===== src/rtl/regfile_write_arbiter.sv =====
// regfile_write_arbiter
//   Round-robin arbiter that serialises register-file writes from N_REQ
//   requesters onto a single decoder select/enable port, with optional
//   locked bursts of up to MAX_BURST consecutive writes per grant.
// Ports:
//   clk, rst_n      clock, asynchronous active-low reset
//   req[N_REQ]      per-requester write request (held until ack)
//   lock[N_REQ]     per-requester burst-hold request
//   wsel            packed target indices, bus_size_in bits per requester
//   wdata_in        packed write data, DATA_W bits per requester
//   gnt             registered one-hot grant
//   ack             one-cycle commit pulse for the granted requester
//   select, enabled decoder select index and enable
//   wdata           data of the committed write
//   busy            high whenever the arbiter is not idle
module regfile_write_arbiter #(
  parameter int unsigned N_REQ       = 4,
  parameter int unsigned bus_size_in = 3,
  parameter int unsigned DATA_W      = 32,
  parameter int unsigned MAX_BURST   = 4
) (
  input  logic                          clk,
  input  logic                          rst_n,
  input  logic [N_REQ-1:0]              req,
  input  logic [N_REQ-1:0]              lock,
  input  logic [N_REQ*bus_size_in-1:0]  wsel,
  input  logic [N_REQ*DATA_W-1:0]       wdata_in,
  output logic [N_REQ-1:0]              gnt,
  output logic [N_REQ-1:0]              ack,
  output logic [bus_size_in-1:0]        select,
  output logic                          enabled,
  output logic [DATA_W-1:0]             wdata,
  output logic                          busy
);

  localparam int unsigned IW = (N_REQ > 1) ? $clog2(N_REQ) : 1;
  localparam int unsigned BW = $clog2(MAX_BURST + 1);

  localparam logic [1:0] S_IDLE  = 2'd0;
  localparam logic [1:0] S_GRANT = 2'd1;
  localparam logic [1:0] S_WRITE = 2'd2;

  logic [1:0]    state;
  logic [IW-1:0] last;
  logic [IW-1:0] win;
  logic [BW-1:0] burst_count;
  logic [IW-1:0] next_win;
  logic          any_req;

  function automatic logic [N_REQ-1:0] onehot(input logic [IW-1:0] i);
    onehot    = '0;
    onehot[i] = 1'b1;
  endfunction

  // Rotating-priority search: first set req bit above the previous winner.
  always_comb begin
    int unsigned idx;
    logic        found;
    next_win = last;
    found    = 1'b0;
    for (int unsigned i = 1; i <= N_REQ; i++) begin
      idx = (32'(last) + i) % N_REQ;
      if (!found && req[IW'(idx)]) begin
        next_win = IW'(idx);
        found    = 1'b1;
      end
    end
  end

  assign any_req = |req;

  always_ff @(posedge clk or negedge rst_n) begin
    if (!rst_n) begin
      state       <= S_IDLE;
      gnt         <= '0;
      ack         <= '0;
      enabled     <= 1'b0;
      busy        <= 1'b0;
      select      <= '0;
      wdata       <= '0;
      burst_count <= '0;
      last        <= IW'(N_REQ - 1);
      win         <= '0;
    end else begin
      case (state)
        S_IDLE: begin
          ack     <= '0;
          enabled <= 1'b0;
          if (any_req) begin
            gnt   <= onehot(next_win);
            win   <= next_win;
            last  <= next_win;
            state <= S_GRANT;
            busy  <= 1'b1;
          end
        end
        S_GRANT: begin
          if (req[win]) begin
            select  <= wsel[win*bus_size_in +: bus_size_in];
            wdata   <= wdata_in[win*DATA_W +: DATA_W];
            enabled <= 1'b1;
            ack     <= onehot(win);
            state   <= S_WRITE;
          end else begin
            // Requester withdrew: release the grant; last keeps this winner.
            gnt         <= '0;
            burst_count <= '0;
            state       <= S_IDLE;
            busy        <= 1'b0;
          end
        end
        S_WRITE: begin
          enabled <= 1'b0;
          ack     <= '0;
          if (lock[win] && req[win] && (burst_count < BW'(MAX_BURST - 1))) begin
            burst_count <= burst_count + 1'b1;
            state       <= S_GRANT;
          end else begin
            gnt         <= '0;
            burst_count <= '0;
            state       <= S_IDLE;
            busy        <= 1'b0;
          end
        end
        default: begin
          gnt         <= '0;
          ack         <= '0;
          enabled     <= 1'b0;
          burst_count <= '0;
          state       <= S_IDLE;
          busy        <= 1'b0;
        end
      endcase
    end
  end

endmodule


===== config.mk =====
export PLATFORM = asap7
export DESIGN_NAME = regfile_write_arbiter
export DESIGN_NICKNAME = d
export VERILOG_FILES = /design/src/rtl/regfile_write_arbiter.sv
export SDC_FILE = /design/constraint.sdc
export NUM_CORES = 1
export LEC_CHECK = 0
export BUFFER_PORTS_ARGS = -buffer_cell BUFx2_ASAP7_75t_R
export CORE_MARGIN = 1
export CORE_UTILIZATION = 30
export CORNER = TC
export CTS_CLUSTER_SIZE = 24
export DETAILED_ROUTE_END_ITERATION = 8
export PLACE_DENSITY_LB_ADDON = 0.08
export SETUP_SLACK_MARGIN = 50.0
export SYNTH_ARGS = -nofsm -noshare
export SYNTH_HDL_FRONTEND = slang
export SYNTH_SLANG_ARGS = --single-unit

===== constraint.sdc =====
# times in ps, capacitances in fF
create_clock -name clk -period 625 [get_ports clk]
set_clock_uncertainty 10 [all_clocks]
set_input_delay 125 -clock clk [delete_from_list [all_inputs] [get_ports clk]]
set_output_delay 125 -clock clk [all_outputs]
set_load 2 [all_outputs]

==> results of run 1 <==
## how the worst max path moves through the flow
| stage | end | slack (ps) |
|---|---|---|
| after floorplan | select[0] | 293 |
| final | wdata[18] | 188 |
| after global placement | wdata[8] | 157 |
| after CTS | wdata[5] | 184 |
| after detailed placement | wdata[5] | 152 |
| after global routing | wdata[7] | 160 |
## per-layer routing
layer  share of wire  GRT usage  vias to the layer above  routed length [microns]
M4              0.12     0.0453                      106                      179
M2              0.39      0.160                     2591                      595
M3              0.42      0.134                      291                      640
M5             0.075     0.0319                        0                      114
M7                 0          0                        -                        0
M6                 0          0                        0                        0
M1                 -          -                     1997                        -
## state kept, by name, indices dropped and copies added (netlist names)
| signal | cells |
|---|---|
| busy | 1 |
| win | 2 |
| burst_count | 2 |
| ack | 4 |
| select | 3 |
| wdata | 32 |
| gnt | 4 |
| last | 2 |
| enabled | 1 |
| state | 2 |
## final cells by class
type	count	area (sq um)
multi-input combinational	282	28.7
tie	53	2.32
timing repair buffer	198	14.6
tap	100	2.92
inverter	129	5.67
clock buffer	8	0.729
fill	1039	111
sequential	53	20.1
## worst register-to-register path, stage delays in order (launching register included)
cell         delay [ps]
DFFASRHQNx1          65
INVx1                13
BUFx3                49
OA211x2              45
NOR2x2               25
NAND2x2              77
INVx3               101
OAI21x1              33
## power groups by stage
stage / clock (W) / sequential, W / combinational, W
final: 0.0000501 / 0.000201 / 0.000452
after global routing: 0.0000546 / 0.000206 / 0.000482
after CTS: 0.0000516 / 0.000202 / 0.000458
after detailed placement: 0 / 0.000205 / 0.000458
after global placement: 0 / 0.000205 / 0.000455
after floorplan: 0 / 0.000194 / 0.000390
## metrics by stage
stage | instances | area, sq um | setup slack [ps]
CTS | 823 | 75.0 | 184
global placement | 815 | 74.2 | 157
detailed placement | 815 | 74.2 | 152
global route | 823 | 75.0 | 160
floorplan | 551 | 59.7 | 293
finish | 823 | 75.0 | 188
## placed cells by master (no fill, tap or decap), drive strengths merged, types with 2 or more instances in the layout
cell,n
DFFASRHQN,53
OR2,3
NAND2,75
INV,129
NOR2,11
BUF,206
AO21,6
AND2,6
OAI21,38
OA21,9
AOI21,5
AND3,8
OR4,3
AND4,2
OA211,75
TIEHI,53
OR3,37
## cells by family after synthesis
| kind of cell | after synthesis | share of synthesized area |
|---|---|---|
| xor gates and xnor gates | 1 | 0.00279 |
| other | 1 | 0.000762 |
| buffers and inverters | 163 | 0.149 |
| AOI/OAI and AO/OA | 136 | 0.273 |
| and+or+nand+nor | 145 | 0.224 |
| DFF | 53 | 0.350 |
==> impl_metrics.py, run 1 <==
metrics = {
    "clock_network": {
        "clkSinkCount": 53,
        "htree_levels": 2,
        "ctsResizeCount": 0,
        "cts_tree": "done",
        "clk_pin_slew_ps": 27,
        "numCtsBuffers": 5,
        "cts_buffer_depth": 2,
        "hold_buffers": 0,
        "clock-root-buffer": "BUFx4",
        "insertion_delay_ps": 60,
        "cts_setup_buffers": 0,
    },
    "critical_path": {
        "reg2regPathDepth": 7,
        "cp_max_fo": 39,
        "cp.arrival_ps": 466,
        "critPathBufInv": 3,
        "required_ps": 655,
        "cp-start-kind": "flop",
        "crit_path_start": "win[0]",
        "critPathSlowestCell": "INVx3",
        "path_delay_family": "buffers and inverters",
        "crit_cells": 7,
        "rr_startpoint": "win[0]",
        "crit_chain": "INVx1 > BUFx3 > OA211x2 > NOR2x2 > NAND2x2 > INVx3 > OAI21x1",
        "reg2reg_to": "wdata[18]",
        "rrSetupSlack_ps": 188,
        "max_stage_delay_ps": 95,
        "crit_type": "reg -> reg",
        "critPathCaptureType": "flop",
    },
    "timing": {
        "slew_headroom": 0.188,
        "hold_slack_ps": 45.4,
        "drv_slew": 0,
        "setup_viol": 0,
        "finalHoldViolCount": 0,
        "min_period_over_period": 0.699,
        "fmax_mhz": 2290,
        "grt_setup_unrepaired": "false",
        "tns_ps": 0,
        "finalCriticalPeriod_ps": 437,
        "worstMarginPinSlew_ps": 260,
    },
    "logic_synthesis": {
        "syn_area_sq_um": 57.4,
        "synth.area.top_cells": "DFFASRHQNx1, OA211x2, NAND2x1",
        "postSynth.asyncResetShare": 1.00,
        "synthTopCellsByCount": "INVx1, OA211x2, NAND2x1",
        "ys_seq_elements": 53,
        "syn_inst": 499,
        "seq_area_frac_synth": 0.350,
        "yosysUniqueCellTypes": 28,
        "synth_ff_type": "DFFASRHQNx1",
        "synth_top_area_frac": 0.350,
        "synth_warnings": 1,
        "synth.avg_cell_area_sq_um": 0.115,
        "yosysTopAreaCell": "DFFASRHQNx1",
        "yosysMostFrequentCell": "INVx1",
    },
    "die": {
        "rows": 50,
        "die_h_microns": 15.8,
        "dieArea_sq_um": 251,
        "initial_core_util": 0.309,
        "pin_count": 195,
        "core_area_sq_um": 186,
        "die_x_microns": 15.8,
    },
    "global_route": {
        "grt_pass1_wl_microns": 2390,
        "grt_max_degree": 80,
        "grt-ovfl-total": 0,
        "grt_pass1_vias": 5042,
        "grt_usage": 0.0750,
    },
    "power": {
        "p_sw_w": 0.000313,
        "internal_power_w": 0.000390,
        "p_per_area_nw_per_um2": 9390,
        "p_leak_nw": 50.9,
        "p_seq_frac": 0.286,
        "total_power_w": 0.000704,
        "netSwitchingFraction": 0.446,
        "ir_drop_uv": 2330,
        "clockPowerShare": 0.071,
        "p_comb_frac": 0.643,
    },
    "job": {
        "maxCapViolations": 0,
    },
    "routing": {
        "wl_per_cell_microns": 1.86,
        "vias_per_cell": 6.06,
        "drt_wl_total_microns": 1530,
        "num_vias": 4985,
        "ant_nets": 0,
        "drt_iter0_drc": 89,
        "dr.pass1.iters": 3,
        "drc": 0,
    },
    "layout": {
        "antenna_cells": 0,
        "final_core_util": 0.403,
        "area_growth_pct": 30.6,
        "drive_above_1_share": 0.420,
        "fin_nets": 872,
    },
    "status": {
        "status": "complete, no violations",
    },
    "placed_design": {
        "port_buffers": 194,
        "place_congestion": 0.548,
        "dp_hpwl_microns": 1180,
    },
    "worst_hold_path": {
        "holdCritPathClass": "reg -> reg",
        "hold_path_depth": 1,
        "hp-start": "wdata[23]",
        "hold_end": "wdata[23]",
    },
}
Note: power is estimated with default switching activity, not from simulation.
==> run 2, diff against run 1 <==
clock period = 390 ps   (was 625 ps; I/O delays follow)
==> impl_metrics.py, run 2 (same netlist as run 1, synthesis figures left out) <==
metrics = {
    "critical_path": {
        "cp-start-kind": "flop",
        "critPathSlowestCell": "DFFASRHQNx1",
        "cp_max_fo": 123,
        "rr_startpoint": "win[1]",
        "reg2reg_to": "wdata[5]",
        "critPathCaptureType": "flop",
        "required_ps": 423,
        "max_stage_delay_ps": 93,
        "rrSetupSlack_ps": 40,
        "cp.arrival_ps": 382,
        "crit_chain": "BUFx24 > OA211x2 > OR3x1 > OAI21x1",
        "crit_type": "reg -> reg",
        "reg2regPathDepth": 4,
    },
    "power": {
        "total_power_w": 0.00119,
        "ir_drop_uv": 5290,
        "p_leak_nw": 54.2,
        "p_per_area_nw_per_um2": 15400,
    },
    "timing": {
        "slew_headroom": 0.283,
        "hold_slack_ps": 20.1,
        "finalCriticalPeriod_ps": 350,
        "fmax_mhz": 2860,
        "tns_ps": 0,
        "setup_viol": 0,
        "drv_slew": 0,
        "finalHoldViolCount": 0,
        "worstMarginPinSlew_ps": 230,
        "grt_setup_unrepaired": "false",
        "min_period_over_period": 0.897,
    },
    "die": {
        "die_h_microns": 15.8,
        "rows": 50,
        "initial_core_util": 0.309,
        "dieArea_sq_um": 251,
        "die_x_microns": 15.8,
        "pin_count": 195,
        "core_area_sq_um": 186,
    },
    "placed_design": {
        "dp_hpwl_microns": 1230,
        "place_congestion": 0.557,
        "port_buffers": 194,
    },
    "routing": {
        "ant_nets": 0,
        "wl_per_cell_microns": 1.84,
        "drc": 0,
        "vias_per_cell": 5.98,
        "highest_layer": "M5",
        "m3WireLength_microns": 659,
        "wl_m2_microns": 574,
        "drt_wl_total_microns": 1540,
        "num_vias": 4997,
        "route.m4.wl_microns": 192,
        "dr.pass1.iters": 4,
        "drt_iter0_drc": 132,
    },
    "clock_network": {
        "clk_pin_slew_ps": 29,
        "cts_buffer_depth": 2,
        "clkSinkCount": 53,
        "clock-root-buffer": "BUFx4",
        "hold_buffers": 0,
        "insertion_delay_ps": 60,
        "cts_tree": "done",
        "htree_levels": 2,
        "numCtsBuffers": 5,
    },
    "layout": {
        "regMostFlops": "wdata",
        "mostFrequentLayoutCells": "BUFx2, INVx1, OA211x2",
        "antenna_cells": 0,
        "largestRegisters": "wdata (32), ack (4), gnt (4)",
        "final_common_cell": "BUFx2",
        "drive_above_1_share": 0.431,
        "fill_cells": 1038,
        "fin_nets": 885,
        "area_growth_pct": 34.1,
        "largest_register_ffs": 32,
    },
    "global_route": {
        "grt_pass1_vias": 5115,
        "grt_usage": 0.0756,
        "grt-ovfl-total": 0,
        "grt_pass1_wl_microns": 2410,
        "grt_max_degree": 124,
    },
    "worst_hold_path": {
        "holdCritPathClass": "in -> async",
    },
    "status": {
        "status": "complete, no violations",
    },
    "job": {
        "maxCapViolations": 0,
    },
}
run 2: cell types whose count changed in the layout (fill, tap and decap cells not counted):
| cell | previous run | this run |
|---|---|---|
| BUFx10 | 0 | 1 |
| BUFx2 | 197 | 194 |
| BUFx24 | 0 | 1 |
| BUFx3 | 3 | 11 |
| BUFx6f | 1 | 5 |
| BUFx8 | 0 | 1 |
| INVx5 | 0 | 1 |
run 2: worst max path at each step:
stage / slack, ps / endpoint / cells past startpoint / from
after detailed placement: 48 / wdata[17] / 7 / win[1]
final: 40 / wdata[5] / 4 / win[1]
after floorplan: 101 / select[0] / 8 / win[1]
after CTS: 51 / wdata[17] / 7 / win[1]
after global routing: 48 / wdata[5] / 4 / win[1]
after global placement: 54 / gnt[3] / 6 / win[0]
run 2: what timing repair did:
item / CTS / global route
gates resized for setup: 0 / 4
setup buffers: 2 / 4
endpoints found under the setup margin: 4 / 37
pin swaps: 0 / 3
run 2: final cells by class:
| class | instances | area (sq um) | share of cell area |
|---|---|---|---|
| Tie cell | 53 | 2.32 | 0.0301 |
| Multi-Input combinational cell | 282 | 28.7 | 0.373 |
| Sequential cell | 53 | 20.1 | 0.261 |
| Tap cell | 100 | 2.92 | 0.0379 |
| Timing Repair Buffer | 211 | 16.3 | 0.211 |
| Inverter | 129 | 5.67 | 0.0737 |
| Clock inverter | 1 | 0.102 | 0.00133 |
| Clock buffer | 7 | 0.889 | 0.0116 |
run 2: routing by layer:
layer  GRT usage  vias up
M1             -     2023
M2         0.158     2583
M3         0.138      295
M4        0.0463       96
M5        0.0311        0
M6             0        0
M7             0        -
run 2: worst max-delay path, delay by kind of cell (launching register included):
family / cells / cell delay [ps]
AO/OA/AOI/OAI: 2 / 81
flip-flops: 1 / 93
buffers and inverters: 1 / 50
AND/OR/NAND/NOR: 1 / 35
run 2: power by group:
part	internal [W]	switching, W
registers	0.000256	0.0000658
logic	0.000374	0.000395
clock network	0.0000443	0.0000526
run 2: through the flow:
step,utilization,setup slack (ps),instance area [sq um],std cells
final,0.414,40.2,77.0,836
after global routing,0.414,48.0,77.0,836
after CTS,0.411,50.7,76.4,832
after detailed placement,0.405,48.4,75.2,822
after global placement,0.405,53.9,75.2,822
after floorplan,-,101,59.7,551
